## src/rtl/game_pkg.sv

```systemverilog
// Shared types and helpers for the memory game.
//   symbol_t        : 3-bit game symbol 0..7
//   seq_state_t     : round_sequencer state encoding
//   MAX_LEN_DEFAULT : default maximum pattern length
//   onehot8()       : symbol to one-hot LED vector
package game_pkg;

  typedef logic [2:0] symbol_t;

  typedef enum logic [2:0] {
    ST_IDLE,
    ST_APPEND,
    ST_SHOW_ON,
    ST_SHOW_OFF,
    ST_INPUT,
    ST_GAME_OVER,
    ST_WIN
  } seq_state_t;

  localparam int MAX_LEN_DEFAULT = 25;

  function automatic logic [7:0] onehot8(input symbol_t s);
    onehot8 = 8'b0000_0001 << s;
  endfunction

endpackage

```

## src/rtl/phase_timer.sv

```systemverilog
// Loadable down-counter used for the show, gap and input-timeout phases.
// Ports:
//   clk, rst_n : clock, synchronous active-low reset
//   load       : load load_val (takes priority over en)
//   load_val   : value to load
//   en         : count down by one; holds at zero
//   done       : count is zero
module phase_timer #(
  parameter int W = 5
) (
  input  logic         clk,
  input  logic         rst_n,
  input  logic         load,
  input  logic [W-1:0] load_val,
  input  logic         en,
  output logic         done
);

  logic [W-1:0] count;

  always_ff @(posedge clk) begin
    if (!rst_n) begin
      count <= '0;
    end else if (load) begin
      count <= load_val;
    end else if (en && (count != '0)) begin
      count <= count - W'(1);
    end
  end

  assign done = (count == '0);

endmodule

```

## src/rtl/round_sequencer.sv

```systemverilog
// Memory-game round controller: appends a random symbol, plays the pattern
// on the LEDs, then checks the player's presses (forward or reverse recall).
// Ports:
//   clk, rst_n       : clock, synchronous active-low reset
//   start            : new-game pulse (accepted in IDLE / GAME_OVER / WIN)
//   reverse          : recall mode, latched on an accepted start
//   rnd              : random symbol from the LFSR
//   btn_valid, btn   : player press
//   lfsr_en          : advance the LFSR (APPEND only)
//   led              : one-hot symbol display, 0 when dark
//   level, score     : pattern length and completed rounds
//   busy, input_phase, game_over, win : status
// Build option: define ROUND_SEQ_TIMEOUT_EN to end the game when no press
// arrives within TIMEOUT_CYCLES during INPUT; otherwise INPUT waits forever.
//
// state      | meaning
// -----------+---------------------------------------------------
// IDLE       | after reset, waiting for start
// APPEND     | store rnd at pattern[level], level++, advance LFSR
// SHOW_ON    | LED lit with pattern[idx] for SHOW_CYCLES
// SHOW_OFF   | LED dark for GAP_CYCLES, then next symbol or INPUT
// INPUT      | compare presses against the stored pattern
// GAME_OVER  | wrong press or timeout; level/score held
// WIN        | full-length pattern recalled
module round_sequencer
  import game_pkg::*;
#(
  parameter int MAX_LEN        = MAX_LEN_DEFAULT,
  parameter int SHOW_CYCLES    = 16,
  parameter int GAP_CYCLES     = 8,
  parameter int TIMEOUT_CYCLES = 256
) (
  input  logic       clk,
  input  logic       rst_n,
  input  logic       start,
  input  logic       reverse,
  input  logic [2:0] rnd,
  input  logic       btn_valid,
  input  logic [2:0] btn,
  output logic       lfsr_en,
  output logic [7:0] led,
  output logic [4:0] level,
  output logic [7:0] score,
  output logic       busy,
  output logic       input_phase,
  output logic       game_over,
  output logic       win
);

  localparam int LW = $clog2(MAX_LEN + 1);
  localparam int SG_MAX = (SHOW_CYCLES > GAP_CYCLES) ? SHOW_CYCLES : GAP_CYCLES;
`ifdef ROUND_SEQ_TIMEOUT_EN
  localparam int T_MAX = (TIMEOUT_CYCLES > SG_MAX) ? TIMEOUT_CYCLES : SG_MAX;
`else
  localparam int T_MAX = SG_MAX;
`endif
  localparam int TW = $clog2(T_MAX) + 1;

  seq_state_t    state, next_state;
  symbol_t       pattern [MAX_LEN];
  logic [LW-1:0] level_q, idx_q, last_idx, exp_idx;
  logic [7:0]    score_q;
  logic          rev_q;
  logic          can_start, press_hit, press_miss, round_done;
  logic          tmr_load, tmr_en, tmr_done;
  logic [TW-1:0] tmr_val;

  assign last_idx   = level_q - LW'(1);
  // Reverse recall walks the pattern from the newest symbol back.
  assign exp_idx    = rev_q ? (last_idx - idx_q) : idx_q;
  assign can_start  = start && ((state == ST_IDLE) || (state == ST_GAME_OVER) || (state == ST_WIN));
  assign press_hit  = (state == ST_INPUT) && btn_valid && (btn == pattern[exp_idx]);
  assign press_miss = (state == ST_INPUT) && btn_valid && (btn != pattern[exp_idx]);
  assign round_done = press_hit && (idx_q == last_idx);

  always_ff @(posedge clk) begin
    if (!rst_n) state <= ST_IDLE;
    else        state <= next_state;
  end

  always_comb begin
    next_state = state;
    case (state)
      ST_IDLE, ST_GAME_OVER, ST_WIN: if (can_start) next_state = ST_APPEND;
      ST_APPEND:   next_state = ST_SHOW_ON;
      ST_SHOW_ON:  if (tmr_done) next_state = ST_SHOW_OFF;
      ST_SHOW_OFF: if (tmr_done) next_state = (idx_q == last_idx) ? ST_INPUT : ST_SHOW_ON;
      ST_INPUT: begin
        // A press always outranks an expiring timeout in the same cycle.
        if (round_done)      next_state = (level_q == LW'(MAX_LEN)) ? ST_WIN : ST_APPEND;
        else if (press_miss) next_state = ST_GAME_OVER;
`ifdef ROUND_SEQ_TIMEOUT_EN
        else if (!press_hit && tmr_done) next_state = ST_GAME_OVER;
`endif
      end
      default: next_state = ST_IDLE;
    endcase
  end

  always_comb begin
    lfsr_en     = (state == ST_APPEND);
    led         = (state == ST_SHOW_ON) ? onehot8(pattern[idx_q]) : 8'h00;
    busy        = !((state == ST_IDLE) || (state == ST_GAME_OVER) || (state == ST_WIN));
    input_phase = (state == ST_INPUT);
    game_over   = (state == ST_GAME_OVER);
    win         = (state == ST_WIN);
    // One timer serves every phase: reload on each state change, and on
    // every accepted press so the timeout measures the gap between presses.
    tmr_en      = 1'b1;
    tmr_load    = (next_state != state) || press_hit;
    tmr_val     = '0;
    case (next_state)
      ST_SHOW_ON:  tmr_val = TW'(SHOW_CYCLES - 1);
      ST_SHOW_OFF: tmr_val = TW'(GAP_CYCLES - 1);
`ifdef ROUND_SEQ_TIMEOUT_EN
      ST_INPUT:    tmr_val = TW'(TIMEOUT_CYCLES);
`endif
      default:     tmr_val = '0;
    endcase
  end

  assign level = 5'(level_q);
  assign score = score_q;

  always_ff @(posedge clk) begin
    if (!rst_n) begin
      for (int i = 0; i < MAX_LEN; i++) pattern[i] <= '0;
      level_q <= '0;
      idx_q   <= '0;
      score_q <= '0;
      rev_q   <= 1'b0;
    end else begin
      case (state)
        ST_IDLE, ST_GAME_OVER, ST_WIN: begin
          if (can_start) begin
            level_q <= '0;
            idx_q   <= '0;
            score_q <= '0;
            rev_q   <= reverse;
          end
        end
        ST_APPEND: begin
          pattern[level_q] <= rnd;
          level_q          <= level_q + LW'(1);
          idx_q            <= '0;
        end
        ST_SHOW_OFF: begin
          if (tmr_done) idx_q <= (idx_q == last_idx) ? '0 : idx_q + LW'(1);
        end
        ST_INPUT: begin
          if (round_done) begin
            idx_q <= '0;
            if (score_q != 8'hFF) score_q <= score_q + 8'd1;
          end else if (press_hit) begin
            idx_q <= idx_q + LW'(1);
          end
        end
        default: ;
      endcase
    end
  end

  phase_timer #(.W(TW)) u_timer (
    .clk      (clk),
    .rst_n    (rst_n),
    .load     (tmr_load),
    .load_val (tmr_val),
    .en       (tmr_en),
    .done     (tmr_done)
  );

endmodule

```

## config.mk

```make
export PLATFORM = ihp-sg13g2
export DESIGN_NAME = round_sequencer
export DESIGN_NICKNAME = d
export VERILOG_FILES = /design/src/rtl/game_pkg.sv /design/src/rtl/phase_timer.sv /design/src/rtl/round_sequencer.sv
export SDC_FILE = /design/constraint.sdc
export NUM_CORES = 1
export LEC_CHECK = 0
export BUFFER_PORTS_ARGS = -buffer_cell sg13g2_buf_2
export CORE_ASPECT_RATIO = 0.75
export CORE_UTILIZATION = 55
export DETAILED_ROUTE_END_ITERATION = 8
export PLACE_DENSITY_LB_ADDON = 0.1
export SYNTH_ARGS = -nofsm -noshare
export SYNTH_HDL_FRONTEND = slang
export SYNTH_SLANG_ARGS = --single-unit
export TNS_END_PERCENT = 20
```

## constraint.sdc

```tcl
create_clock -name clk -period 3.2 [get_ports clk]
set_clock_uncertainty 0.2 [all_clocks]
set_input_delay 0.64 -clock clk [delete_from_list [all_inputs] [get_ports clk]]
set_output_delay 0.64 -clock clk [all_outputs]
set_load 0.1 [all_outputs]
```

# After elaboration in Yosys (flattened, before gate mapping)
# Memory sizes are Yosys's and may differ from the RTL's. A register that Yosys moved wholly into a read port is not among the register bits.
# Index checks and enable logic that the tools add are counted.
# totals
ff_bits,27
input_bits,11
out_inout_bits,26
mem_bits_rw,75
n_memories,1
word_cells,88
# mem_list
name,words,word_bits,read_ports,rd_ports_with_merged_regs,write_ports,line_no,rtl
pattern,25,3,2,1,25,round_sequencer.sv:60,symbol_t pattern [MAX_LEN];
# op_classes
shifts,1
mux,33
n_addsub,6
n_reduce_logical,22
n_eq_ne,19
# ops
op,n
5-bit two-way mux,11
8-bit two-way mux,4
3-bit two-way mux,8
5-bit one-hot mux with 4 select lines,1
8-bit one-hot mux with 2 select lines,1
3-bit one-hot mux with 5 select lines,1
3-bit by 2-bit == test with 1-bit output (second input constant),4
5-bit by 1-bit adder with 5-bit output (second input constant),2
5-bit one-hot mux with 2 select lines,1
5-bit by 1-bit subtractor with 5-bit output (second input constant),2
3-bit == test (second input constant),3
8-bit by 1-bit adder with 8-bit output (second input constant),1
8-bit inequality test (second input constant),1
4-bit one-hot mux with 2 select lines,1
4-bit AND reduction,2
1-bit by 3-bit << shifter with 8-bit output (first input constant),1
3-bit inequality test,2
2-bit nonzero test,3
3-bit OR reduction,2
5-bit == test,1
5-bit == test (second input constant),1
1-bit logical AND,5
5-bit zero test,1
1-bit two-way mux,5
other kinds (12),17

# Depth between registers and ports, before layout
# Gate-level depths: netlist (run 1).
# An unclocked memory read counts as a cell.
# logic_depth
depth_word,12
ltp_mapped,18
depth_no_buf,12

# Hierarchy
# From an unflattened synthesis (run 1), not the netlist that was laid out.
# unflattened
hier_cells,889
area_unflattened_um2,14790.8
# by_module_without_submodules
mod,area_each_um2,n_inst,cells_each
round_sequencer,14244.7,1,852
phase_timer,546.1,1,37

# Worst setup path after synthesis (run 1)
# OpenSTA, ideal clock, no wires.
# synth_path
path_type,reg-to-output
start,register state[0]
end,output busy
path_stages_with_launch,5
required_time_ns,2.360
arrival_time_ns,2.231
setup_slack_ns,0.129
path_cell_list,dfrbpq_1 -> buf_1 -> inv_1 -> nor3_1 -> nor2_1
# synth_via
elab_chain_cells,4
elab_cells_between_ends,6
# synth_lines
item,line_no,rtl
start: declaration,round_sequencer.sv:59,"seq_state_t state, next_state;"
start signal: assignment,round_sequencer.sv:78,else state <= next_state;
3-bit == test,--,
named net game_over,round_sequencer.sv:46,"output logic game_over,"
1-bit logical OR (2 in a row),round_sequencer.sv:103,busy = !((state == ST_IDLE) || (state == ST_GAME_OVER) || (state == ST_WIN));
1-bit zero test,round_sequencer.sv:103,
end: declaration,round_sequencer.sv:44,"output logic busy,"
# The timed path passes the listed nets, and every way through them passes these cells.

==> flow_summary.json, run 1 <==
{
  "outcome": "complete, but fails checks",
  "failing_checks": "fanout limit",
  "grt_util_metal4": 0.00419,
  "metal3_wirelength_mm": 15.0,
  "port_buffers": 36,
  "synth-seq-cells": 128,
  "grt_remaining_overflow": 0,
  "synthTopCellsByArea": "sg13g2_dfrbpq_1, sg13g2_mux4_1, sg13g2_o21ai_1, sg13g2_nand2_1, sg13g2_nand3_1",
  "post_synth_most_frequent_cells": "sg13g2_dfrbpq_1, sg13g2_o21ai_1, sg13g2_nand2_1",
  "cts_inserted_buffers": 49,
  "die_w_um": 221,
  "pin_count_of_the_biggest_net_entering_global_routing": 17,
  "htreeDepth": 5,
  "setup_tns_ns": 0,
  "die_h_um": 174,
  "drive_above_1_share": 0.0989,
  "grt_util_all_layers": 0.109,
  "setup.worst_path.class": "flip-flop to output pin",
  "ys_warn_count": 1,
  "grt_pass1_vias": 6855,
  "p_leak_nw": 625,
  "timing_hold_violations_final": 0,
  "gp_routability_congestion": 0.461,
  "cts_max_path_buffers": 3,
  "drv_fanout": 1,
  "first_pass_detailed_route_iteration_total": 4,
  "yosysTopAreaCell": "sg13g2_dfrbpq_1",
  "power.density_nw_per_um2": 308,
  "cp_data_required_time_ns": 2.36,
  "ctsHoldBuffers": 0,
  "metal2_length_mm": 14.8,
  "worstMarginPinSlew_ns": 0.423,
  "route.final.wire_length_mm": 31.0,
  "clock_tree_from_tritoncts": "built",
  "post_synth_num_cell_types": 37,
  "num_tap_cells": 0,
  "clock-root-buffer": "sg13g2_buf_8",
  "finalMaxSlewViolations": 0,
  "worst_hold_path_type": "flip-flop to flip-flop",
  "clock_sinks": 128,
  "synth.most_common_cell": "sg13g2_dfrbpq_1",
  "wl_per_cell_um": 30.6,
  "growth_of_design_area_from_synthesis_to_finish_pct": 18.3,
  "yosys_most_used_dff": "sg13g2_dfrbpq_1",
  "synth_sequential_area_ratio": 0.441,
  "top_usage_layer": "Metal2",
  "fin_crit_ns": 3.01,
  "start_util": 0.564,
  "antenna_violating_nets_post_route": 0,
  "route.vias.total": 6570,
  "worstSetupStartpointType": "flip-flop",
  "finalNetCount": 1024,
  "crit_arrival_ns": 2.17,
  "global_route.usage.metal3": 0.193,
  "groute.layer.metal2.usage": 0.245,
  "dp.final_hpwl_mm": 23.9,
  "global_route_wire_length_before_repair_mm": 47.9,
  "drt_drc_violations_left": 0,
  "end_kind": "output pin",
  "cap_viol_max_count": 0,
  "io_pins": 37,
  "antenna_found_initial": 0,
  "synthCells": 801,
  "core_area_um2": 25200,
  "floorplan.die_area_um2": 38400,
  "core.rowCount": 36,
  "worst_hold_slack_ns": 0.0973,
  "timing.slew.headroom": 0.831,
  "metal4_length_mm": 1.13,
  "yosys.area.top_type_share": 0.441,
  "cts.clk_slew.worst_paths_ns": 0.02,
  "setup_repair_after_global_routing_missed_its_margin": "no",
  "max_clock_freq_ghz": 0.333,
  "share_of_the_cycle_needed_by_the_critical_path_after_routing": 0.939,
  "vdd_ir_drop_max_mv": 4.26,
  "detail_route.vias_per_cell": 6.50,
  "insertedDiodeCount": 0,
  "timing.critical_path.fanout_max": 8,
  "setup_violations_final": 0,
  "synth_area_um2": 14200,
  "insertion_delay_ns": 0.38,
  "dr.first_iter.drc_count": 419,
  "avgSynthCellArea_um2": 17.7
}
==> cell type report <==
class                   instances  area [um2]
tie cells                     128         929
inverters                      25         142
flip-flops and latches        128        6270
multi-input cells             581        7130
fillers                      1202        8400
repair buffers                100         842
clock buffers                  49        1500
==> per-stage QoR <==
stage               instance area [um2]  cells  total power, mW   util  setup slack, ns
floorplan                         15100    928             2.98      -            0.129
global placement                  15300    958             3.08  0.606            0.226
detailed placement                15300    958             3.10  0.606           0.0713
CTS                               16800   1007             5.18  0.665           0.0629
global route                      16800   1011             5.33  0.667           0.0112
finish                            16800   1011             5.18  0.667            0.194
==> flip-flops by register name, indices dropped and copies added (netlist names), named ones only <==
name	flops
idx_q	5
level	5
u_timer.count	5
state	3
score	8
pattern	96
rev_q	1
==> routing by layer <==
| metal | vias to the layer above | part of all wire |
|---|---|---|
| Metal1 | 3321 | - |
| Metal2 | 3045 | 0.48 |
| Metal3 | 201 | 0.49 |
| Metal4 | 3 | 0.036 |
| Metal5 | - | 0.00081 |
==> kinds of logic (layout without fill, tap and decap cells) <==
family,Yosys count,in the layout,share of synthesized area
mux,90,90,0.192
compound gates,148,148,0.0985
flops,128,128,0.441
xor+xnor,15,15,0.0153
simple gates,328,328,0.195
buf+inv,91,174,0.0569
other cells,1,128,0.000511
==> cells in the final DEF, fill, tap and decap left out, drive strengths merged <==
| cell type | netlist | routed |
|---|---|---|
| nand3 | 77 | 77 |
| buf | 66 | 149 |
| or2 | 4 | 4 |
| a21o | 8 | 8 |
| nor3 | 15 | 15 |
| or4 | 2 | 2 |
| inv | 25 | 25 |
| mux4 | 55 | 55 |
| a21oi | 25 | 25 |
| nand3b | 3 | 3 |
| o21ai | 108 | 108 |
| and2 | 12 | 12 |
| dfrbpq | 128 | 128 |
| xnor2 | 10 | 10 |
| nor4 | 6 | 6 |
| nor2 | 62 | 62 |
| mux2 | 35 | 35 |
| and4 | 1 | 1 |
| xor2 | 5 | 5 |
| and3 | 8 | 8 |
| nand2 | 106 | 106 |
| or3 | 2 | 2 |
| nor2b | 10 | 10 |
| nand4 | 10 | 10 |
| nand2b | 10 | 10 |
| a221oi | 3 | 3 |
| a22oi | 4 | 4 |
| tiehi | 1 | 128 |
==> repair_timing <==
action                     CTS  global route
setup endpoints to repair    0            19
resized for setup            0             1
setup buffers                0             4
==> where the power goes <==
| part | internal (mW) | switching (mW) |
|---|---|---|
| sequential | 2.23 | 0.0368 |
| combinational | 0.442 | 0.391 |
| clock | 1.48 | 0.599 |
| total | 4.15 | 1.03 |
==> path summary, 6_finish.rpt <==
path	from	endpoint	slack, ns	cells past startpoint
max	flip-flop	led[4]	0.19	7
min	u_timer.count[4]$_SDFFE_PN0P_	u_timer.count[4]$_SDFFE_PN0P_	0.1	2
max reg2reg	level[0]$_SDFFE_PN0P_	score[5]$_SDFFE_PN0P_	0.22	15
min reg2reg	u_timer.count[4]$_SDFFE_PN0P_	u_timer.count[4]$_SDFFE_PN0P_	0.1	2
==> critical path: stages (launching register included) <==
cell             delay (ns)
sg13g2_dfrbpq_1        0.37
sg13g2_buf_2           0.29
sg13g2_mux4_1          0.32
sg13g2_mux4_1          0.20
sg13g2_mux2_1          0.16
sg13g2_or2_1           0.14
sg13g2_nor2_1          0.07
sg13g2_buf_2           0.24
Power figures use the tool's default switching activity.
==> run 2: changes to the inputs <==
--- a/config.mk
+++ b/config.mk
@@ -6,7 +6,6 @@
 export NUM_CORES = 1
 export LEC_CHECK = 0
 export BUFFER_PORTS_ARGS = -buffer_cell sg13g2_buf_2
-export CORE_ASPECT_RATIO = 0.75
 export CORE_UTILIZATION = 55
 export DETAILED_ROUTE_END_ITERATION = 8
 export PLACE_DENSITY_LB_ADDON = 0.1
==> run 2 against run 1 <==
Compared with the run above:
- the run still ends with fanout limit unresolved
- via count increased by 0.11%
- flip-flop and latch count stayed put
- global-route usage decreased by 0.62 points
- largest power group unchanged
- largest cell class unchanged
==> flow_summary.json, run 2 (synthesis results as in run 1) <==
{
  "timing.critical_path.max_delay_family": "multiplexers",
  "crit_slowest_cell": "sg13g2_dfrbpq_1",
  "grt_pass1_vias": 6572,
  "io_pins": 37,
  "insertedDiodeCount": 0,
  "final-seq-area_um2": 6270,
  "num-fill-cells": 1241,
  "ctsHoldBuffers": 0,
  "cp_data_required_time_ns": 2.36,
  "finalMaxSlewViolations": 0,
  "timing.slew.headroom": 0.826,
  "first_pass_detailed_route_iteration_total": 5,
  "worstHoldEndpoint": "pattern[20][2]$_SDFFCE_PN0P_",
  "wl_per_cell_um": 29.0,
  "max_clock_freq_ghz": 0.329,
  "clock_sinks": 128,
  "fin_crit_ns": 3.04,
  "setup_violations_final": 0,
  "grt_util_all_layers": 0.103,
  "flip_flop_count_of_the_largest_register_all_copies_and_words_added": 96,
  "floorplan.die_area_um2": 38300,
  "multi_input_comb_area_um2": 7130,
  "registers.top_by_ff_count": "pattern",
  "core_area_um2": 25500,
  "growth_of_design_area_from_synthesis_to_finish_pct": 18.1,
  "grt_remaining_overflow": 0,
  "post-layout-total-power_mw": 5.16,
  "die_h_um": 196,
  "cap_viol_max_count": 0,
  "drt_drc_violations_left": 0,
  "worst_hold_slack_ns": 0.108,
  "core.rowCount": 42,
  "die_w_um": 196,
  "worstSetupStartpointType": "flip-flop",
  "dp.final_hpwl_mm": 22.6,
  "port_buffers": 36,
  "antenna_violating_nets_post_route": 0,
  "drv_fanout": 1,
  "reg2reg_depth": 16,
  "end_kind": "output pin",
  "start_util": 0.558,
  "cts_max_path_buffers": 3,
  "cts.clk_slew.worst_paths_ns": 0.02,
  "setup_tns_ns": 0,
  "htreeDepth": 5,
  "p_leak_nw": 637,
  "cts_inserted_buffers": 49,
  "timing.critical_path.slowest_cell_delay_ns": 0.36,
  "metal2_length_mm": 14.9,
  "failing_checks": "fanout limit",
  "dpl.cell_count": 957,
  "outcome": "complete, but fails checks",
  "num_tap_cells": 0,
  "layout.core_utilization": 0.659,
  "finalNetCount": 1023,
  "ctsResizeCount": 0,
  "drive_above_1_share": 0.100,
  "metal3_wirelength_mm": 13.4,
  "pin_count_of_the_biggest_net_entering_global_routing": 17,
  "hold_path.startpoint": "pattern[20][2]$_SDFFCE_PN0P_",
  "clock_tree_from_tritoncts": "built",
  "critPathMostFrequentCell": "sg13g2_mux4_1",
  "metal4_length_mm": 1.02,
  "clock-root-buffer": "sg13g2_buf_8",
  "critical_path.cell_chain": "buf_1, mux4_1, mux4_1, mux2_1, or2_1, nor2_1, buf_2",
  "timing.rr.end": "score[6]$_SDFFE_PN0P_",
  "setup_repair_after_global_routing_missed_its_margin": "no",
  "timing_hold_violations_final": 0,
  "global_route_wire_length_before_repair_mm": 45.6,
  "detail_route.vias_per_cell": 6.51,
  "min_delay_path_depth": 2,
  "setup.worst_path.class": "flip-flop to output pin",
  "antenna_found_initial": 0,
  "critical_path.reg2reg.startpoint": "level[1]$_SDFFE_PN0P_",
  "worstMarginPinSlew_ns": 0.437,
  "insertion_delay_ns": 0.37,
  "route.vias.total": 6577,
  "gp_routability_congestion": 0.543,
  "share_of_the_cycle_needed_by_the_critical_path_after_routing": 0.951,
  "dr.first_iter.drc_count": 513,
  "cp_num_buf_inv": 2,
  "route.final.wire_length_mm": 29.3,
  "worst_hold_path_type": "flip-flop to flip-flop",
  "crit_arrival_ns": 2.20,
  "vdd_ir_drop_max_mv": 8.66,
  "timing.critical_path.fanout_max": 8,
  "layout.cells.most_common_list": "sg13g2_dfrbpq_1, sg13g2_tiehi, sg13g2_o21ai_1, sg13g2_nand2_1, sg13g2_nand3_1",
  "r2r_setup_slack_ns": 0.18,
  "layout.cells.non_filler": 1010,
  "power.density_nw_per_um2": 307
}
## run 2: cell types whose count changed in the layout (fill, tap and decap cells not counted), sizes merged
cell,change
buf,-1
## run 2: routing by layer
layer / vias to the layer above / track usage / share of wire
Metal1: 3316 / - / -
Metal2: 3086 / 0.251 / 0.51
Metal3: 171 / 0.168 / 0.46
Metal4: 4 / 0.00313 / 0.035
Metal5: - / 0 / 0.00034
## run 2: area by class of cell
| cell class | instances | area share |
|---|---|---|
| multi-input cells | 581 | 0.425 |
| flip-flops and latches | 128 | 0.374 |
| clock buffers | 49 | 0.0897 |
| tie cells | 128 | 0.0554 |
| repair buffers | 99 | 0.0481 |
| inverters | 25 | 0.00844 |
## run 2: worst register-to-register path: stages, from the launching register on
cell and delay, ns:
sg13g2_dfrbpq_1 0.22, sg13g2_buf_1 0.16, sg13g2_buf_1 0.17, sg13g2_or3_1 0.17, sg13g2_o21ai_1 0.11, sg13g2_nor4_1 0.26, sg13g2_or4_1 0.18, sg13g2_nand3_1 0.23
sg13g2_nand4_1 0.11, sg13g2_nand4_1 0.16, sg13g2_xor2_1 0.19, sg13g2_nand4_1 0.15, sg13g2_buf_4 0.12, sg13g2_buf_1 0.11, sg13g2_nor2_2 0.12, sg13g2_and3_1 0.16
sg13g2_a21o_1 0.08
## run 2: power breakdown
group	internal, mW	switching, mW
clock network	1.48	0.595
registers	2.23	0.0355
logic	0.434	0.384
total	4.14	1.01
## run 2: timing repair
item,in CTS,in global routing
endpoints found under the setup margin,3,21
pin swaps,1,1
setup buffers,2,2
## run 2: worst max path at each step
stage | startpoint | depth (start not counted) | slack [ns] | end
6_report | flip-flop | 7 | 0.16 | led[0]
5_1_grt | level[1]$_SDFFE_PN0P_ | 16 | 0.006 | score[6]$_SDFFE_PN0P_
4_1_cts | level[1]$_SDFFE_PN0P_ | 15 | 0.11 | score[6]$_SDFFE_PN0P_
3_5_place_dp | level[1]$_SDFFE_PN0P_ | 14 | 0.03 | score[4]$_SDFFE_PN0P_
3_3_place_gp | level[1]$_SDFFE_PN0P_ | 14 | 0.18 | score[4]$_SDFFE_PN0P_
2_1_floorplan | state[0]$_SDFF_PN0_ | 4 | 0.13 | busy
## run 2: through the flow
| stage | worst slack (ns) | cell area [um2] |
|---|---|---|
| final | 0.157 | 16800 |
| after global routing | 0.00600 | 16800 |
| after CTS | 0.107 | 16800 |
| after detailed placement | 0.0296 | 15200 |
| after global placement | 0.181 | 15200 |
| after floorplan | 0.129 | 15100 |
==> run 3: changes to the inputs <==
==> constraint.sdc (replaced) <==
create_clock -name clk -period 2.5 [get_ports clk]
set_clock_uncertainty 0.2 [all_clocks]
set_input_delay 0.5 -clock clk [delete_from_list [all_inputs] [get_ports clk]]
set_output_delay 0.5 -clock clk [all_outputs]
set_load 0.1 [all_outputs]
==> run 3 against run 2 <==
Compared with the run above:
- the flow finishes with violations (fanout limit, setup timing)
- sequential share of layout area shrank 2.1 points
- worst setup slack lost 0.21 ns
- core utilization grew 3.9 points
- sequential power grew 28%
- flip-flop and latch count is the same
- non-clock buffer count grew 33
- register-to-register slack lost 0.23 ns
- combinational power grew 49%
- die area is the same
- clock-buffer cell count grew 2
- global-route usage grew 0.44 points
- largest power group unchanged
- highest routed layer unchanged
==> flow_summary.json, run 3 (synthesis results as in run 1) <==
{
  "outcome": "complete, but fails checks",
  "failing_checks": "fanout limit, setup timing",
  "antenna_found_initial": 0,
  "worstSetupStartpointType": "flip-flop",
  "wl_per_cell_um": 29.6,
  "setup_repair_after_global_routing_missed_its_margin": "yes",
  "setup.worst_path.class": "flip-flop to flip-flop",
  "fin_crit_ns": 2.55,
  "vdd_ir_drop_max_mv": 6.93,
  "start_util": 0.558,
  "setup_violations_final": 4,
  "flip_flop_count_of_the_largest_register_all_copies_and_words_added": 96,
  "growth_of_design_area_from_synthesis_to_finish_pct": 25.1,
  "global_route_wire_length_before_repair_mm": 47.4,
  "clock-root-buffer": "sg13g2_buf_8",
  "end_kind": "flip-flop",
  "port_buffers": 36,
  "die_h_um": 196,
  "post-route-worst-setup-slack_ns": -0.0521,
  "registers.top_by_ff_count": "pattern",
  "layout.cells.most_common_list": "sg13g2_tiehi, sg13g2_dfrbpq_1, sg13g2_o21ai_1, sg13g2_nand2_1, sg13g2_nand3_1",
  "insertion_delay_ns": 0.37,
  "clock_sinks": 128,
  "core_area_um2": 25500,
  "hold_path.startpoint": "pattern[10][0]$_SDFFCE_PN0P_",
  "first_pass_detailed_route_iteration_total": 5,
  "crit_arrival_ns": 2.60,
  "cap_viol_max_count": 0,
  "grt_util_all_layers": 0.108,
  "drt_drc_violations_left": 0,
  "gp_routability_congestion": 0.528,
  "detail_route.vias_per_cell": 6.51,
  "dpl_worst_slack_ns": -0.156,
  "floorplan.die_area_um2": 38300,
  "finalMaxSlewViolations": 0,
  "worst_hold_path_type": "flip-flop to flip-flop",
  "antenna_violating_nets_post_route": 0,
  "dp.final_hpwl_mm": 23.6,
  "grt_pass1_vias": 6813,
  "layout.core_utilization": 0.699,
  "num_tap_cells": 0,
  "cp_data_required_time_ns": 2.55,
  "drv_fanout": 1,
  "core.rowCount": 42,
  "max_clock_freq_ghz": 0.392,
  "p_leak_nw": 609,
  "share_of_the_cycle_needed_by_the_critical_path_after_routing": 1.02,
  "htreeDepth": 5,
  "route.vias.total": 6800,
  "reg2reg_depth": 15,
  "route.final.wire_length_mm": 30.9,
  "timing.critical_path.fanout_max": 6,
  "critical_path.reg2reg.startpoint": "level[0]$_SDFFE_PN0P_",
  "r2r_setup_slack_ns": -0.05,
  "drive_above_1_share": 0.148,
  "grt_remaining_overflow": 0,
  "dr.first_iter.drc_count": 520,
  "power.density_nw_per_um2": 382,
  "cts_inserted_buffers": 49,
  "post-layout-total-power_mw": 6.79,
  "cts_max_path_buffers": 3,
  "timing.rr.end": "score[6]$_SDFFE_PN0P_",
  "final_common_cell": "sg13g2_tiehi",
  "timing_hold_violations_final": 0,
  "final-seq-area_um2": 6280,
  "timing.slew.headroom": 0.844,
  "dpl-instance-area_um2": 15700,
  "finalInstanceArea_um2": 17800,
  "cts.clk_slew.worst_paths_ns": 0.03,
  "min_delay_path_depth": 2,
  "pin_count_of_the_biggest_net_entering_global_routing": 17,
  "insertedDiodeCount": 0,
  "worstMarginPinSlew_ns": 0.392,
  "clock_tree_from_tritoncts": "built",
  "io_pins": 37,
  "die_w_um": 196,
  "multi_input_comb_area_um2": 7270,
  "worstHoldEndpoint": "pattern[10][0]$_SDFFCE_PN0P_",
  "finalNetCount": 1056,
  "num-fill-cells": 1139
}
## run 3: cell count changes in the layout (fill, tap and decap cells not counted), sizes merged
cell,change
buf,+35
## run 3: repair_timing
| item | in CTS | in global routing |
|---|---|---|
| setup endpoints to repair | 29 | 31 |
| hold buffers | 0 | 0 |
| pin swaps | 7 | 22 |
| setup buffers | 8 | 9 |
| cloned | 0 | 0 |
| gates resized for setup | 27 | 32 |
## run 3: power breakdown
part           switching (mW)  internal (mW)
Clock                   0.774           1.90
Sequential             0.0364           2.86
Combinational           0.540          0.677
## run 3: through the flow
step	hold WS, ns	instances	setup TNS [ns]
after global placement	0.0844	977	-0.355
after CTS	0.0994	1036	-0.0122
final	0.103	1045	-0.166
after global routing	0.111	1045	-2.65
after floorplan	0.0707	928	-3.37
after detailed placement	0.0950	977	-1.82
## run 3: critical path: stages (launching register included)
cell and delay (ns):
sg13g2_dfrbpq_2 0.21, sg13g2_nor2b_2 0.14, sg13g2_mux2_1 0.18, sg13g2_xnor2_1 0.13, sg13g2_buf_8 0.13, sg13g2_buf_16 0.08
sg13g2_mux4_1 0.16, sg13g2_mux2_1 0.14, sg13g2_mux4_1 0.21, sg13g2_xnor2_1 0.10, sg13g2_nand4_1 0.17, sg13g2_buf_8 0.13
sg13g2_buf_1 0.08, sg13g2_nor2_2 0.13, sg13g2_and3_1 0.16, sg13g2_a21o_1 0.07
## run 3: layout make-up
class / count / area share
multi-input combinational: 581 / 0.409
sequential: 128 / 0.353
timing repair buffer: 132 / 0.0923
clock buffer: 51 / 0.0854
tie: 128 / 0.0522
inverter: 25 / 0.00796
## run 3: worst max path at each step
stage | start | endpoint | cells after the start | slack, ns
after floorplan | flip-flop | led[0] | 7 | -0.29
after global placement | level[0]$_SDFFE_PN0P_ | score[5]$_SDFFE_PN0P_ | 14 | -0.07
after detailed placement | level[0]$_SDFFE_PN0P_ | score[1]$_SDFFE_PN0P_ | 15 | -0.16
after CTS | flip-flop | led[5] | 8 | -0.007
after global routing | level[2]$_SDFFE_PN0P_ | score[6]$_SDFFE_PN0P_ | 17 | -0.18
final | level[0]$_SDFFE_PN0P_ | score[6]$_SDFFE_PN0P_ | 15 | -0.05
## run 3: routing by layer
layer | part of all wire | global-route usage | routed length [um] | vias up
Metal5 | 0.00032 | 0 | 10 | -
Metal4 | 0.054 | 0.00927 | 1670 | 2
Metal2 | 0.51 | 0.263 | 15700 | 3155
Metal1 | - | - | - | 3385
Metal3 | 0.44 | 0.169 | 13600 | 258
